Note: the PDK is modified. The flow below ran on ASAP7 with modified .lib files, in which the cells' delays, pin capacitances and power were randomly rescaled. The results are therefore not those of the original ASAP7. The other PDK files (.lef, .gds, wire RC) are unchanged.

<file path="src/rtl/mii_net_crc32_stream_if.sv">
// Byte-stream bundle for the inline CRC-32 engine: upstream beats in, registered beats out,
// plus the CRC status that rides alongside.
interface mii_net_crc32_stream_if #(
  parameter int DATA_BYTES = 1
);
  localparam int KEEP_W = $clog2(DATA_BYTES) + 1;

  logic                    i_mode;
  logic                    i_abort;
  logic [8*DATA_BYTES-1:0] i_data;
  logic                    i_valid;
  logic                    i_last;
  logic [KEEP_W-1:0]       i_keep;
  logic                    o_ready;
  logic [8*DATA_BYTES-1:0] o_data;
  logic                    o_valid;
  logic                    o_last;
  logic [KEEP_W-1:0]       o_keep;
  logic                    i_ready;
  logic [31:0]             o_crc_reg;
  logic                    o_fcs_done;
  logic                    o_fcs_ok;

  modport slave (
    input  i_mode, i_abort, i_data, i_valid, i_last, i_keep, i_ready,
    output o_ready, o_data, o_valid, o_last, o_keep, o_crc_reg, o_fcs_done, o_fcs_ok
  );

  modport master (
    output i_mode, i_abort, i_data, i_valid, i_last, i_keep, i_ready,
    input  o_ready, o_data, o_valid, o_last, o_keep, o_crc_reg, o_fcs_done, o_fcs_ok
  );
endinterface

</file>
<file path="src/rtl/mii_net_crc32_stream.sv">
// Inline 802.3 CRC-32 on a DATA_BYTES-wide stream: appends the FCS as trailing beats in
// append mode, or checks the received FCS against the residue in check mode.
module mii_net_crc32_stream #(
  parameter int DATA_BYTES = 1
) (
  input logic                  i_clk,
  input logic                  i_reset,
  mii_net_crc32_stream_if.slave bus
);
  localparam int          KEEP_W      = $clog2(DATA_BYTES) + 1;
  localparam int          W           = 8 * DATA_BYTES;
  localparam int          NBEATS      = 4 / DATA_BYTES;
  localparam logic [31:0] CRC_INIT    = 32'hFFFF_FFFF;
  localparam logic [31:0] CRC_RESIDUE = 32'hDEBB_20E3;
  localparam logic [31:0] CRC_POLY    = 32'hEDB8_8320;

  // Bit-serial form of the reflected table step T[(crc ^ b) & 0xFF] ^ (crc >> 8).
  function automatic logic [31:0] crc32_byte(input logic [31:0] crc, input logic [7:0] b);
    logic [31:0] c;
    c = crc ^ {24'd0, b};
    for (int k = 0; k < 8; k++) begin
      c = c[0] ? ((c >> 1) ^ CRC_POLY) : (c >> 1);
    end
    return c;
  endfunction

  typedef enum logic [0:0] {S_DATA = 1'b0, S_FCS = 1'b1} state_t;

  state_t            state_q, state_d;
  logic              mode_q, mode_d;
  logic              first_q, first_d;
  logic [31:0]       crc_q, crc_d;
  logic [31:0]       fcs_q, fcs_d;
  logic [1:0]        cnt_q, cnt_d;
  logic [W-1:0]      data_q, data_d;
  logic              valid_q, valid_d;
  logic              last_q, last_d;
  logic [KEEP_W-1:0] keep_q, keep_d;
  logic              done_q, done_d;
  logic              ok_q, ok_d;

  logic              slot_free_s;
  logic              ready_s;
  logic              in_xfer_s;
  logic              mode_s;
  logic [KEEP_W-1:0] nbytes_s;
  logic [31:0]       crc_next_s;
  logic [31:0]       fcs_sh_s;

  assign slot_free_s = ~valid_q | bus.i_ready;
  assign ready_s     = (state_q == S_DATA) & slot_free_s;
  assign in_xfer_s   = bus.i_valid & ready_s;
  assign mode_s      = first_q ? bus.i_mode : mode_q;
  assign fcs_sh_s    = fcs_q >> (int'(cnt_q) * W);

  // Byte count of the current beat and the CRC after folding those bytes in wire order.
  always_comb begin
    if (bus.i_last && (bus.i_keep != {KEEP_W{1'b0}})) begin
      nbytes_s = bus.i_keep;
    end else begin
      nbytes_s = KEEP_W'(DATA_BYTES);
    end
    crc_next_s = crc_q;
    for (int b = 0; b < DATA_BYTES; b++) begin
      crc_next_s = (b < int'(nbytes_s)) ? crc32_byte(crc_next_s, bus.i_data[8*b +: 8])
                                        : crc_next_s;
    end
  end

  // Next-state logic for the frame FSM and the output register stage.
  always_comb begin
    state_d = state_q;
    mode_d  = mode_q;
    first_d = first_q;
    crc_d   = crc_q;
    fcs_d   = fcs_q;
    cnt_d   = cnt_q;
    data_d  = data_q;
    last_d  = last_q;
    keep_d  = keep_q;
    done_d  = 1'b0;
    ok_d    = 1'b0;
    if (valid_q && bus.i_ready) begin
      valid_d = 1'b0;
    end else begin
      valid_d = valid_q;
    end

    if (bus.i_abort) begin
      valid_d = 1'b0;
      state_d = S_DATA;
      crc_d   = CRC_INIT;
      cnt_d   = 2'd0;
      first_d = 1'b1;
    end else begin
      case (state_q)
        S_DATA: begin
          if (in_xfer_s) begin
            data_d  = bus.i_data;
            valid_d = 1'b1;
            mode_d  = mode_s;
            first_d = bus.i_last;
            keep_d  = nbytes_s;
            if (!bus.i_last) begin
              last_d = 1'b0;
              crc_d  = crc_next_s;
            end else if (mode_s) begin
              last_d = 1'b1;
              done_d = 1'b1;
              ok_d   = (crc_next_s == CRC_RESIDUE);
              crc_d  = CRC_INIT;
            end else begin
              // The FCS beats carry o_last, so the final data beat does not.
              last_d  = 1'b0;
              crc_d   = crc_next_s;
              fcs_d   = ~crc_next_s;
              cnt_d   = 2'd0;
              state_d = S_FCS;
            end
          end else begin
            state_d = S_DATA;
          end
        end
        S_FCS: begin
          if (slot_free_s) begin
            data_d  = fcs_sh_s[W-1:0];
            valid_d = 1'b1;
            keep_d  = KEEP_W'(DATA_BYTES);
            if (cnt_q == 2'(NBEATS - 1)) begin
              last_d  = 1'b1;
              cnt_d   = 2'd0;
              crc_d   = CRC_INIT;
              state_d = S_DATA;
            end else begin
              last_d = 1'b0;
              cnt_d  = cnt_q + 2'd1;
            end
          end else begin
            state_d = S_FCS;
          end
        end
        default: begin
          state_d = S_DATA;
        end
      endcase
    end
  end

  // State and output registers.
  always_ff @(posedge i_clk or posedge i_reset) begin
    if (i_reset) begin
      state_q <= S_DATA;
      mode_q  <= 1'b0;
      first_q <= 1'b1;
      crc_q   <= CRC_INIT;
      fcs_q   <= 32'd0;
      cnt_q   <= 2'd0;
      data_q  <= {W{1'b0}};
      valid_q <= 1'b0;
      last_q  <= 1'b0;
      keep_q  <= {KEEP_W{1'b0}};
      done_q  <= 1'b0;
      ok_q    <= 1'b0;
    end else begin
      state_q <= state_d;
      mode_q  <= mode_d;
      first_q <= first_d;
      crc_q   <= crc_d;
      fcs_q   <= fcs_d;
      cnt_q   <= cnt_d;
      data_q  <= data_d;
      valid_q <= valid_d;
      last_q  <= last_d;
      keep_q  <= keep_d;
      done_q  <= done_d;
      ok_q    <= ok_d;
    end
  end

  assign bus.o_ready    = ready_s;
  assign bus.o_data     = data_q;
  assign bus.o_valid    = valid_q;
  assign bus.o_last     = last_q;
  assign bus.o_keep     = keep_q;
  assign bus.o_crc_reg  = crc_q;
  assign bus.o_fcs_done = done_q;
  assign bus.o_fcs_ok   = ok_q;
endmodule

</file>
<file path="src/flat_wrapper.sv">
// flat-port wrapper written by rule: the top's interface ports become plain ports
module mii_net_crc32_stream_flat 
#(
  parameter int DATA_BYTES = 1
)
  (i_clk, i_reset, bus_i_mode, bus_i_abort, bus_i_data, bus_i_valid, bus_i_last, bus_i_keep, bus_i_ready, bus_o_ready, bus_o_data, bus_o_valid, bus_o_last, bus_o_keep, bus_o_crc_reg, bus_o_fcs_done, bus_o_fcs_ok);
  mii_net_crc32_stream_if #(.DATA_BYTES(DATA_BYTES)) bus_i ();
  input logic i_clk;
  input logic i_reset;
  input wire logic [$bits(bus_i.i_mode)-1:0] bus_i_mode;
  input wire logic [$bits(bus_i.i_abort)-1:0] bus_i_abort;
  input wire logic [$bits(bus_i.i_data)-1:0] bus_i_data;
  input wire logic [$bits(bus_i.i_valid)-1:0] bus_i_valid;
  input wire logic [$bits(bus_i.i_last)-1:0] bus_i_last;
  input wire logic [$bits(bus_i.i_keep)-1:0] bus_i_keep;
  input wire logic [$bits(bus_i.i_ready)-1:0] bus_i_ready;
  output wire logic [$bits(bus_i.o_ready)-1:0] bus_o_ready;
  output wire logic [$bits(bus_i.o_data)-1:0] bus_o_data;
  output wire logic [$bits(bus_i.o_valid)-1:0] bus_o_valid;
  output wire logic [$bits(bus_i.o_last)-1:0] bus_o_last;
  output wire logic [$bits(bus_i.o_keep)-1:0] bus_o_keep;
  output wire logic [$bits(bus_i.o_crc_reg)-1:0] bus_o_crc_reg;
  output wire logic [$bits(bus_i.o_fcs_done)-1:0] bus_o_fcs_done;
  output wire logic [$bits(bus_i.o_fcs_ok)-1:0] bus_o_fcs_ok;
  assign bus_i.i_mode = bus_i_mode;
  assign bus_i.i_abort = bus_i_abort;
  assign bus_i.i_data = bus_i_data;
  assign bus_i.i_valid = bus_i_valid;
  assign bus_i.i_last = bus_i_last;
  assign bus_i.i_keep = bus_i_keep;
  assign bus_i.i_ready = bus_i_ready;
  assign bus_o_ready = bus_i.o_ready;
  assign bus_o_data = bus_i.o_data;
  assign bus_o_valid = bus_i.o_valid;
  assign bus_o_last = bus_i.o_last;
  assign bus_o_keep = bus_i.o_keep;
  assign bus_o_crc_reg = bus_i.o_crc_reg;
  assign bus_o_fcs_done = bus_i.o_fcs_done;
  assign bus_o_fcs_ok = bus_i.o_fcs_ok;
  mii_net_crc32_stream #(.DATA_BYTES(DATA_BYTES)) u_core (.i_clk(i_clk), .i_reset(i_reset), .bus(bus_i));
endmodule
</file>
<file path="config.mk">
export PLATFORM = asap7
export DESIGN_NAME = mii_net_crc32_stream_flat
export DESIGN_NICKNAME = d
export VERILOG_FILES = /design/src/rtl/mii_net_crc32_stream_if.sv /design/src/rtl/mii_net_crc32_stream.sv /design/src/flat_wrapper.sv
export SDC_FILE = /design/constraint.sdc
export NUM_CORES = 1
export LEC_CHECK = 0
export ABC_AREA = 0
export BUFFER_PORTS_ARGS = -buffer_cell BUFx2_ASAP7_75t_R
export CORE_UTILIZATION = 40
export CORNER = TC
export DETAILED_ROUTE_END_ITERATION = 16
export MAX_ROUTING_LAYER = M5
export PLACE_DENSITY_LB_ADDON = 0.15
export SETUP_SLACK_MARGIN = 20.0
export SKIP_CTS_REPAIR_TIMING = 1
export SLEW_MARGIN = 20
export SYNTH_ARGS = -nofsm -noshare
export SYNTH_HDL_FRONTEND = slang
export SYNTH_SLANG_ARGS = --single-unit
export TC_NLDM_LIB_FILES = /design/modified/asap7sc7p5t_AO_RVT_TT_nldm_211120.lib /design/modified/asap7sc7p5t_INVBUF_RVT_TT_nldm_220122.lib /design/modified/asap7sc7p5t_OA_RVT_TT_nldm_211120.lib /design/modified/asap7sc7p5t_SIMPLE_RVT_TT_nldm_211120.lib /design/modified/asap7sc7p5t_SEQ_RVT_TT_nldm_220123.lib
</file>
<file path="constraint.sdc">
# times in ps, capacitances in fF
create_clock -name i_clk -period 950 [get_ports i_clk]
set_clock_uncertainty 10 [all_clocks]
set_input_delay 95 -clock i_clk [delete_from_list [all_inputs] [get_ports i_clk]]
set_output_delay 95 -clock i_clk [all_outputs]
set_load 5 [all_outputs]
</file>
<file path="asap7_excerpts/config.mk">
# From asap7/config.mk (excerpt)
# The design's config.mk overrides what is set with ?=.
export DONT_USE_CELLS          = *x1p*_ASAP7* *xp*_ASAP7*
export DONT_USE_CELLS          += SDF* ICG*
export IO_PLACER_H             ?= M4
export IO_PLACER_V             ?= M5
export MIN_ROUTING_LAYER       ?= M2
export MIN_CLK_ROUTING_LAYER   ?= M4
export MAX_ROUTING_LAYER       ?= M7
</file>
<file path="asap7_excerpts/tech.lef">
# From asap7/lef/asap7_tech_1x_201209.lef (excerpt)
LAYER M2
  TYPE ROUTING ;
  DIRECTION HORIZONTAL ;
  WIDTH 0.018 ;
  PITCH 0.045 0.036 ;
END M2
LAYER M3
  TYPE ROUTING ;
  DIRECTION VERTICAL ;
  PITCH 0.036 ;
  WIDTH 0.018 ;
END M3
LAYER M4
  TYPE ROUTING ;
  DIRECTION HORIZONTAL ;
  PITCH 0.048 ;
  WIDTH 0.024 ;
END M4
LAYER M5
  TYPE ROUTING ;
  DIRECTION VERTICAL ;
  PITCH 0.048 ;
  WIDTH 0.024 ;
END M5
LAYER M6
  TYPE ROUTING ;
  DIRECTION HORIZONTAL ;
  PITCH 0.064 ;
  WIDTH 0.032 ;
END M6
LAYER M7
  TYPE ROUTING ;
  DIRECTION VERTICAL ;
  PITCH 0.064 ;
  WIDTH 0.032 ;
  TYPE ROUTING ;
  DIRECTION VERTICAL ;
END M7
# From asap7/lef/asap7sc7p5t_28_R_1x_220121a.lef (excerpt)
SITE asap7sc7p5t
  CLASS CORE ;
  SIZE 0.054 BY 0.270 ;
END asap7sc7p5t
</file>
<file path="asap7_excerpts/setRC.tcl">
# From asap7/setRC.tcl (excerpt)
# Resistance in kohm and capacitance in fF, per um of wire. Final timing uses extracted values instead.
set_layer_rc -layer M2 -resistance 4.62311E-02 -capacitance 1.84542E-01
set_layer_rc -layer M3 -resistance 3.63251E-02 -capacitance 1.53955E-01
set_layer_rc -layer M4 -resistance 2.03083E-02 -capacitance 1.89434E-01
set_layer_rc -layer M5 -resistance 1.93005E-02 -capacitance 1.71593E-01
set_layer_rc -layer M6 -resistance 1.18619E-02 -capacitance 1.76146E-01
set_layer_rc -layer M7 -resistance 1.25311E-02 -capacitance 1.47030E-01
set_wire_rc -signal -resistance 3.23151E-02 -capacitance 1.73323E-01
set_wire_rc -clock -resistance 5.13971E-02 -capacitance 1.44549E-01
</file>
<file path="asap7_excerpts/modified/cells.lib">
/* modified .lib: these are not the original PDK's values */
/* An excerpt, not the whole library; the values are the modified ones that the flow read. Cells:
   for some kinds of gate, the type with the most total area after synthesis. It also covers part of
   the worst setup path after layout. Some of that path's arcs have their delay table, with only the
   index points near the path's slews and loads. Of an arc's conditions, only those that set its
   delay on the path are kept. Further tables are examples, with their first few index points only.
   All files have the units and conditions of the first. Other cells, attributes and tables are
   omitted. */
/* /design/modified/asap7sc7p5t_AO_RVT_TT_nldm_211120.lib (modified) */
library (asap7sc7p5t_AO_RVT_TT_nldm_211120) {
  delay_model : table_lookup;
  capacitive_load_unit (1,ff);
  leakage_power_unit : "1pW";
  time_unit : "1ps";
  voltage_unit : "1V";
  nom_voltage : 0.7;
  lu_table_template (delay_template_7x7_x1) {
    variable_1 : input_net_transition;
    variable_2 : total_output_net_capacitance;
  }
  power_lut_template (power_template_7x7_x1) {
    variable_1 : input_transition_time;
    variable_2 : total_output_net_capacitance;
  }
  cell (AO21x1_ASAP7_75t_R) {
    area : 0.08748;
    pin (Y) {
      direction : output;
      function : "(A1 * A2) + (B)";
      timing () {
        related_pin : "A1";
        timing_sense : positive_unate;
        timing_type : combinational;
        cell_fall (delay_template_7x7_x1) {
          index_1 ("40, 80, 160, 320");
          index_2 ("0.72, 1.44");
          values ( \
            "47.273, 52.2233", \
            "59.1321, 64.2921", \
            "75.7623, 81.2543", \
            "99.5353, 105.717" \
          );
        }
      }
    }
    pin (A1) {
      direction : input;
      capacitance : 0.505983;
      rise_capacitance : 0.505983;
      fall_capacitance : 0.498206;
    }
    pin (A2) {
      direction : input;
      capacitance : 0.518718;
      rise_capacitance : 0.518718;
      fall_capacitance : 0.518345;
    }
    pin (B) {
      direction : input;
      capacitance : 0.519371;
      rise_capacitance : 0.513704;
      fall_capacitance : 0.519371;
    }
  }
  cell (AOI21x1_ASAP7_75t_R) {
    area : 0.11664;
    pin (Y) {
      direction : output;
      function : "(!A1 * !B) + (!A2 * !B)";
      timing () {
        related_pin : "B";
        timing_sense : negative_unate;
        timing_type : combinational;
        when : "(A1 * !A2)";
        cell_rise (delay_template_7x7_x1) {
          index_1 ("20, 40, 80");
          index_2 ("0.36, 0.72, 1.44");
          values ( \
            "20.6618, 23.5113, 28.3185", \
            "26.6034, 30.2886, 36.8018", \
            "34.2941, 39.3401, 48.0062" \
          );
        }
      }
    }
    pin (A1) {
      direction : input;
      capacitance : 1.01239;
      rise_capacitance : 0.999935;
      fall_capacitance : 1.01239;
    }
    pin (A2) {
      direction : input;
      capacitance : 0.876593;
      rise_capacitance : 0.876593;
      fall_capacitance : 0.875843;
    }
    pin (B) {
      direction : input;
      capacitance : 1.03228;
      rise_capacitance : 1.03228;
      fall_capacitance : 1.03048;
    }
  }
  cell (AOI22x1_ASAP7_75t_R) {
    area : 0.1458;
    leakage_power () {
      value : 114.622;
    }
    pin (Y) {
      direction : output;
      function : "(!A1 * !B1) + (!A1 * !B2) + (!A2 * !B1) + (!A2 * !B2)";
      internal_power () {
        related_pin : "B2";
        when : "(!A1 * !A2 * B1)";
        rise_power (power_template_7x7_x1) {
          index_1 ("5, 10, 20");
          index_2 ("0.72, 1.44");
          values ( \
            "0.5007, 0.505424", \
            "0.491065, 0.496912", \
            "0.482588, 0.487479" \
          );
        }
      }
    }
    pin (A1) {
      direction : input;
      capacitance : 0.974838;
      rise_capacitance : 0.974838;
      fall_capacitance : 0.958858;
    }
    pin (A2) {
      direction : input;
      capacitance : 1.09698;
      rise_capacitance : 1.09692;
      fall_capacitance : 1.09698;
    }
    pin (B1) {
      direction : input;
      capacitance : 0.889484;
      rise_capacitance : 0.889484;
      fall_capacitance : 0.888626;
    }
    pin (B2) {
      direction : input;
      capacitance : 1.02043;
      rise_capacitance : 1.00768;
      fall_capacitance : 1.02043;
    }
  }
}
/* /design/modified/asap7sc7p5t_INVBUF_RVT_TT_nldm_220122.lib (modified) */
library (asap7sc7p5t_INVBUF_RVT_TT_nldm_211120) {
  lu_table_template (delay_template_7x7_x1) {
    variable_1 : input_net_transition;
    variable_2 : total_output_net_capacitance;
  }
  cell (BUFx2_ASAP7_75t_R) {
    area : 0.0729;
    leakage_power () {
      value : 92.7697;
    }
    pin (Y) {
      direction : output;
      function : "A";
      timing () {
        related_pin : "A";
        timing_sense : positive_unate;
        timing_type : combinational;
        cell_rise (delay_template_7x7_x1) {
          index_1 ("5, 10, 20");
          index_2 ("1.44, 2.88");
          values ( \
            "20.0527, 23.9788", \
            "22.1577, 26.0013", \
            "25.983, 29.8525" \
          );
        }
      }
    }
    pin (A) {
      direction : input;
      capacitance : 0.544965;
      rise_capacitance : 0.544965;
      fall_capacitance : 0.544915;
    }
  }
  cell (INVx1_ASAP7_75t_R) {
    area : 0.04374;
    leakage_power () {
      value : 28.6489;
    }
    pin (Y) {
      direction : output;
      function : "!A";
      timing () {
        related_pin : "A";
        timing_sense : negative_unate;
        timing_type : combinational;
        cell_fall (delay_template_7x7_x1) {
          index_1 ("20, 40, 80, 160, 320");
          index_2 ("5.76, 11.52");
          values ( \
            "44.3152, 74.2384", \
            "56.0784, 85.848", \
            "75.428, 108.858", \
            "101.965, 147.407", \
            "136.525, 199.485" \
          );
        }
      }
    }
    pin (A) {
      direction : input;
      capacitance : 0.793508;
      rise_capacitance : 0.793508;
      fall_capacitance : 0.793148;
    }
  }
}
/* /design/modified/asap7sc7p5t_OA_RVT_TT_nldm_211120.lib (modified) */
library (asap7sc7p5t_OA_RVT_TT_nldm_211120) {
  lu_table_template (delay_template_7x7_x1) {
    variable_1 : input_net_transition;
    variable_2 : total_output_net_capacitance;
  }
  cell (OA211x2_ASAP7_75t_R) {
    area : 0.11664;
    leakage_power () {
      value : 110.912;
    }
    pin (Y) {
      direction : output;
      function : "(A1 * B * C) + (A2 * B * C)";
    }
    pin (A1) {
      direction : input;
      capacitance : 0.571068;
      rise_capacitance : 0.565254;
      fall_capacitance : 0.571068;
    }
    pin (A2) {
      direction : input;
      capacitance : 0.604782;
      rise_capacitance : 0.604482;
      fall_capacitance : 0.604782;
    }
    pin (B) {
      direction : input;
      capacitance : 0.46076;
      rise_capacitance : 0.46076;
      fall_capacitance : 0.453432;
    }
    pin (C) {
      direction : input;
      capacitance : 0.473211;
      rise_capacitance : 0.473211;
      fall_capacitance : 0.463152;
    }
  }
  cell (OA21x2_ASAP7_75t_R) {
    area : 0.10206;
    pin (Y) {
      direction : output;
      function : "(A1 * B) + (A2 * B)";
      timing () {
        related_pin : "A1";
        timing_sense : positive_unate;
        timing_type : combinational;
        cell_fall (delay_template_7x7_x1) {
          index_1 ("160, 320");
          index_2 ("2.88, 5.76");
          values ( \
            "50.9808, 57.0336", \
            "64.976, 71.511" \
          );
        }
      }
    }
    pin (A1) {
      direction : input;
      capacitance : 0.64898;
      rise_capacitance : 0.64016;
      fall_capacitance : 0.64898;
    }
    pin (A2) {
      direction : input;
      capacitance : 0.684322;
      rise_capacitance : 0.683191;
      fall_capacitance : 0.684322;
    }
    pin (B) {
      direction : input;
      capacitance : 0.670005;
      rise_capacitance : 0.670005;
      fall_capacitance : 0.66118;
    }
  }
}
/* /design/modified/asap7sc7p5t_SIMPLE_RVT_TT_nldm_211120.lib (modified) */
library (asap7sc7p5t_SIMPLE_RVT_TT_nldm_211120) {
  lu_table_template (delay_template_7x7_x1) {
    variable_1 : input_net_transition;
    variable_2 : total_output_net_capacitance;
  }
  power_lut_template (power_template_7x7_x1) {
    variable_1 : input_transition_time;
    variable_2 : total_output_net_capacitance;
  }
  cell (AND2x2_ASAP7_75t_R) {
    area : 0.08748;
    leakage_power () {
      value : 68.9016;
    }
    pin (Y) {
      direction : output;
      function : "(A * B)";
      timing () {
        related_pin : "A";
        timing_sense : positive_unate;
        timing_type : combinational;
        cell_rise (delay_template_7x7_x1) {
          index_1 ("5, 10");
          index_2 ("1.44, 2.88, 5.76");
          values ( \
            "21.3875, 25.3314, 32.1834", \
            "22.7207, 26.6527, 33.5311" \
          );
        }
      }
    }
    pin (A) {
      direction : input;
      capacitance : 0.454326;
      rise_capacitance : 0.454326;
      fall_capacitance : 0.441897;
    }
    pin (B) {
      direction : input;
      capacitance : 0.494743;
      rise_capacitance : 0.494463;
      fall_capacitance : 0.494743;
    }
  }
  cell (NAND2x1_ASAP7_75t_R) {
    area : 0.08748;
    leakage_power () {
      value : 48.3548;
    }
    pin (Y) {
      direction : output;
      function : "(!A) + (!B)";
      timing () {
        related_pin : "B";
        timing_sense : negative_unate;
        timing_type : combinational;
        cell_rise (delay_template_7x7_x1) {
          index_1 ("10, 20");
          index_2 ("5.76, 11.52");
          values ( \
            "29.9804, 52.3239", \
            "33.4674, 55.9451" \
          );
        }
      }
    }
    pin (A) {
      direction : input;
      capacitance : 1.14861;
      rise_capacitance : 1.14861;
      fall_capacitance : 1.10661;
    }
    pin (B) {
      direction : input;
      capacitance : 1.14878;
      rise_capacitance : 1.14706;
      fall_capacitance : 1.14878;
    }
  }
  cell (NOR2x1_ASAP7_75t_R) {
    area : 0.08748;
    leakage_power () {
      value : 45.9552;
    }
    pin (Y) {
      direction : output;
      function : "(!A * !B)";
      timing () {
        related_pin : "A";
        timing_sense : negative_unate;
        timing_type : combinational;
        cell_rise (delay_template_7x7_x1) {
          index_1 ("5, 10");
          index_2 ("0.72, 1.44");
          values ( \
            "16.6181, 21.6417", \
            "19.3104, 24.3736" \
          );
        }
      }
    }
    pin (A) {
      direction : input;
      capacitance : 1.1015;
      rise_capacitance : 1.06012;
      fall_capacitance : 1.1015;
    }
    pin (B) {
      direction : input;
      capacitance : 1.1189;
      rise_capacitance : 1.1189;
      fall_capacitance : 1.11618;
    }
  }
  cell (OR3x1_ASAP7_75t_R) {
    area : 0.08748;
    leakage_power () {
      value : 60.2598;
    }
    pin (Y) {
      direction : output;
      function : "(A) + (B) + (C)";
      timing () {
        related_pin : "A";
        timing_sense : positive_unate;
        timing_type : combinational;
        cell_rise (delay_template_7x7_x1) {
          index_1 ("5, 10, 20");
          index_2 ("0.72, 1.44");
          values ( \
            "15.3004, 18.8197", \
            "17.2275, 20.7401", \
            "20.5337, 24.0549" \
          );
        }
      }
    }
    pin (A) {
      direction : input;
      capacitance : 0.721641;
      rise_capacitance : 0.721641;
      fall_capacitance : 0.719083;
    }
    pin (B) {
      direction : input;
      capacitance : 0.674736;
      rise_capacitance : 0.660926;
      fall_capacitance : 0.674736;
    }
    pin (C) {
      direction : input;
      capacitance : 0.675085;
      rise_capacitance : 0.659987;
      fall_capacitance : 0.675085;
    }
  }
  cell (TIEHIx1_ASAP7_75t_R) {
    area : 0.04374;
    leakage_power () {
      value : 0.569941;
    }
    pin (H) {
      direction : output;
      function : "1";
    }
  }
  cell (XNOR2x2_ASAP7_75t_R) {
    area : 0.16038;
    leakage_power () {
      value : 134.826;
    }
    pin (Y) {
      direction : output;
      function : "(A * B) + (!A * !B)";
      timing () {
        related_pin : "A";
        timing_sense : positive_unate;
        timing_type : combinational;
        when : "B";
        cell_rise (delay_template_7x7_x1) {
          index_1 ("5, 10");
          index_2 ("1.44, 2.88");
          values ( \
            "31.9521, 37.3444", \
            "33.6367, 39.0284" \
          );
        }
      }
      internal_power () {
        related_pin : "B";
        when : "!A";
        rise_power (power_template_7x7_x1) {
          index_1 ("5, 10");
          index_2 ("1.44, 2.88");
          values ( \
            "0.543557, 0.552257", \
            "0.539163, 0.547502" \
          );
        }
      }
    }
    pin (A) {
      direction : input;
      capacitance : 0.904569;
      rise_capacitance : 0.900605;
      fall_capacitance : 0.904569;
    }
    pin (B) {
      direction : input;
      capacitance : 0.874524;
      rise_capacitance : 0.874524;
      fall_capacitance : 0.777266;
    }
  }
}
/* /design/modified/asap7sc7p5t_SEQ_RVT_TT_nldm_220123.lib (modified) */
library (asap7sc7p5t_SEQ_RVT_TT_nldm_220123) {
  lu_table_template (delay_template_7x7) {
    variable_1 : input_net_transition;
    variable_2 : total_output_net_capacitance;
  }
  power_lut_template (passive_power_template_7x1) {
    variable_1 : input_transition_time;
  }
  cell (DFFASRHQNx1_ASAP7_75t_R) {
    area : 0.37908;
    leakage_power () {
      value : 259.7;
    }
    pin (QN) {
      direction : output;
      function : "IQN";
      timing () {
        related_pin : "CLK";
        timing_sense : non_unate;
        timing_type : rising_edge;
        cell_rise (delay_template_7x7) {
          index_1 ("20, 40");
          index_2 ("11.52, 23.04");
          values ( \
            "177.933, 253.123", \
            "187.042, 262.489" \
          );
        }
      }
    }
    pin (CLK) {
      direction : input;
      capacitance : 0.462899;
      rise_capacitance : 0.462899;
      fall_capacitance : 0.461096;
      internal_power () {
        when : "(!D * !RESETN * !SETN * !QN)";
        rise_power (passive_power_template_7x1) {
          index_1 ("5, 10, 20");
          values ( \
            "0.253663, 0.250903, 0.246267" \
          );
        }
      }
    }
    pin (D) {
      direction : input;
      capacitance : 0.561679;
      rise_capacitance : 0.561679;
      fall_capacitance : 0.558755;
    }
    pin (RESETN) {
      direction : input;
      capacitance : 0.73979;
      rise_capacitance : 0.73979;
      fall_capacitance : 0.737324;
    }
    pin (SETN) {
      direction : input;
      capacitance : 1.07945;
      rise_capacitance : 1.07724;
      fall_capacitance : 1.07945;
    }
    ff (IQN,IQNN) {
      clear : "!SETN";
      clocked_on : "CLK";
      next_state : "!D";
      preset : "!RESETN";
    }
  }
}
</file>
The following results are with the modified .lib, not the original.
# The excerpt's cells in the synthesized netlist
# synth_cell_usage
cell	count	area_um2
DFFASRHQNx1	82	31.085
XNOR2x2	64	10.264
AOI22x1	32	4.666
INVx1	76	3.324
OA211x2	25	2.916
AO21x1	31	2.712
NAND2x1	30	2.624
OA21x2	21	2.143
BUFx2	20	1.458
OR3x1	14	1.225
AND2x2	12	1.050
NOR2x1	11	0.962
AOI21x1	7	0.816
TIEHIx1	1	0.044
other types (10)	47	6.065
all cells	473	71.355

# Slew, load and delay along the final worst setup path
# Loads are pin plus wire capacitance. Wire resistance can move a delay away from a plain table lookup.
# layout_launch
path_kind	register to register
launch_clk_at_ps	76.7
# layout_path_arcs
cell	arc	edge_in_out	input_wire_delay_ps	input_slew_ps	load_cap_fF	cell_delay_ps
DFFASRHQNx1	CLK to QN	rise to rise	0.0	29.1	12.79	189.6
INVx1	A to Y	rise to fall	1.5	207.5	9.34	143.1
OA21x2	A1 to Y	fall to fall	1.2	183.5	2.98	53.2
NAND2x1	B to Y	fall to rise	0.2	19.8	7.09	38.0
INVx1	A to Y	rise to fall	0.5	72.9	6.02	73.0
AO21x1	A1 to Y	fall to fall	0.4	89.7	1.07	63.7
AOI21x1	B to Y	fall to rise	0.0	22.7	0.64	23.8
# layout_path_end
t_arrival_ps	665.0
t_required_ps	987.0
slack_ps	322.1

The following results are with the modified .lib, not the original.
==> flow_metrics.env <==
export IMPL_status="finished clean"
export IMPL_nets=627
export IMPL_critPathMaxFanout=13
export IMPL_hold_end="u_core.bus.o_valid$_DFF_PP0_"
export IMPL_crit_path_start_kind="flip-flop"
export IMPL_min_from="bus_i_abort"
export IMPL_wl_per_cell_um=2.16
export IMPL_initial_core_util_pct=40.6
export IMPL_stdcell_area_um2=82.6
export IMPL_vias=4690
export IMPL_ys_warnings_count=1
export IMPL_end_kind="flip-flop"
export IMPL_ff2ff_setup_slack_ps=322
export IMPL_die_w_um=15.4
export IMPL_wirelength_um=1540
export IMPL_cts_clk_slew_worst_paths_ps=29
export IMPL_worst_r2r_endpoint="u_core.bus.o_last$_DFFE_PP0P_"
export IMPL_yosysSeqAreaShare_pct=43.6
export IMPL_min_path_type="input port to flip-flop"
export IMPL_dr_pass1_iters=4
export IMPL_post_dp_cell_area_um2=81.2
export IMPL_regArea_um2=31.1
export IMPL_grt_max_degree=47
export IMPL_io_pins=62
export IMPL_synth_area_top_cells="DFFASRHQNx1 44%, XNOR2x2 14%, AOI22x1 6.5%"
export IMPL_leakagePower_nw=38.7
export IMPL_cts_sinks=82
export IMPL_yosysMostFrequentCell="DFFASRHQNx1"
export IMPL_synth_ff_type="DFFASRHQNx1"
export IMPL_row_count=49
export IMPL_slew_viol_final=0
export IMPL_dieArea_um2=236
export IMPL_synthToLayoutAreaGrowth_pct=15.8
export IMPL_port_buffers=60
export IMPL_clock_latency_ps=78
export IMPL_post_place_ws_ps=322
export IMPL_die_h_um=15.4
export IMPL_yosys_area_top_type_share_pct=43.6
export IMPL_coreArea_um2=176
export IMPL_layout_setup_ws_ps=322
export IMPL_avgSynthCellArea_um2=0.151
export IMPL_synth_distinct_cells=24
export IMPL_arrival_ps=665
export IMPL_gp_congestion=0.588
export IMPL_syn_inst=473
export IMPL_power_density_nw_per_um2=8090
export IMPL_reg2regPathDepth=6
export IMPL_grt_usage_pct=10.7
export IMPL_htreeDepth=3
export IMPL_multiInputGateArea_um2=35.4
export IMPL_viasPerCell=6.57
export IMPL_synth_top_area_cell="DFFASRHQNx1"
export IMPL_cts_root_buf="BUFx4"
export IMPL_fin_crit_sh_pct=66.1
export IMPL_grt_pass1_wl_um=2370
export IMPL_setup_viol=0
export IMPL_final_hold_viol_count=0
export IMPL_maxCapViolCount=0
export IMPL_rsz0062_at_grt="false"
export IMPL_cts_tree="built"
export IMPL_reg2reg_from="u_core.state_q$_DFF_PP0_"
export IMPL_n_fill_cell=929
export IMPL_tightest_slew_ps=230
export IMPL_worstSetupPathType="flip-flop to flip-flop"
export IMPL_first_global_vias=4300
export IMPL_ys_ff_latch=82
export IMPL_synth_common_cells="82 x DFFASRHQNx1, 76 x INVx1, 64 x XNOR2x2, 32 x AOI22x1, 31 x AO21x1"
export IMPL_relSlewSlack_pct=28.0
export IMPL_hpwl_um=1120
export IMPL_antenna_left=0
export IMPL_setup_tns_ps=0
export IMPL_clockBufferDepth=2
export IMPL_n_antenna_cell=0
export IMPL_async_flop_share_pct=100
export IMPL_hold_path_cell_count=2
export IMPL_drc=0
export IMPL_drive_gt1_share_pct=36.5
export IMPL_max_freq_mhz=1590
export IMPL_cts_buffers=9
export IMPL_ir_worst_vdd_uv=2190
export IMPL_grt_overflow_total=0
export IMPL_first_iter_violations=70
export IMPL_cp_required_ps=987
export IMPL_synth_area_um2=71.4
export IMPL_fin_crit_ps=628
cell type report:
| class | count | share of cell area [%] |
|---|---|---|
| Tie cell | 82 | 4.34 |
| Tap cell | 98 | 3.46 |
| Multi-Input combinational cell | 294 | 42.9 |
| Timing Repair Buffer | 66 | 5.93 |
| Clock inverter | 5 | 0.388 |
| Sequential cell | 82 | 37.6 |
| Clock buffer | 11 | 1.29 |
| Inverter | 76 | 4.06 |
where the power goes:
group	internal, mW	switching (mW)
sequential	0.142	0.0318
clock	0.0168	0.0364
combinational	0.225	0.216
per-layer routing:
layer  part of all wire (%)  global-route usage (%)  wire (µm)
M7                        0                       -          0
M6                        0                       -          0
M5                      3.0                    2.34         47
M4                      6.2                    2.20         96
M3                       49                    16.2        754
M2                       42                    19.5        646
logic make-up (layout without fill, tap and decap cells):
kind of cell | Yosys count | count (layout) | synth area share (%)
compound gates | 121 | 121 | 19.4
buf+inv | 96 | 158 | 6.70
simple gates | 92 | 92 | 12.0
flops | 82 | 82 | 43.6
xor+xnor | 81 | 81 | 18.3
other cells | 1 | 82 | 0.0613
layout by cell type (no fill, tap or decap):
cell and count:
INVx3 1, NOR3x1 3, AOI21x1 7, AO21x1 31
OR2x2 6, OR3x1 14, AND2x2 12, BUFx2 62
BUFx3 6, OA21x2 21, AND5x2 1, AOI22x1 32
NOR2x1 11, OA211x2 25, OR4x1 1, AO21x2 2
INVx4 1, TIEHIx1 82, XNOR2x1 6, AND4x1 5
DFFASRHQNx1 82, XOR2x2 11, AND3x1 9, INVx2 4
NAND2x1 30, XNOR2x2 64, OAI21x1 3, BUFx4 9
INVx1 75
critical path: stages, from the launching register on:
cell and delay [ps]:
DFFASRHQNx1 190, INVx1 143, OA21x2 53, NAND2x1 38, INVx1 73, AO21x1 64
AOI21x1 24
through the flow:
step	hold WS (ps)	cells	utilization, %	total power, mW
floorplan	85.2	554	-	0.552
global placement	87.5	698	46.2	0.616
detailed placement	88.2	698	46.2	0.616
CTS	20.2	714	47.0	0.669
global route	18.0	714	47.0	0.691
finish	23.2	714	47.0	0.668
worst max-delay path by stage:
stage / cells after the start / end / from
floorplan: 1 / u_core.bus.o_crc_reg[0]$_DFFE_PP1P_ / i_reset
global placement: 6 / u_core.bus.o_last$_DFFE_PP0P_ / u_core.state_q$_DFF_PP0_
detailed placement: 6 / u_core.bus.o_last$_DFFE_PP0P_ / u_core.state_q$_DFF_PP0_
CTS: 6 / u_core.bus.o_last$_DFFE_PP0P_ / u_core.state_q$_DFF_PP0_
global route: 6 / u_core.bus.o_last$_DFFE_PP0P_ / u_core.state_q$_DFF_PP0_
finish: 6 / u_core.bus.o_last$_DFFE_PP0P_ / u_core.state_q$_DFF_PP0_
No activity file was read; power rests on OpenSTA's default activity.
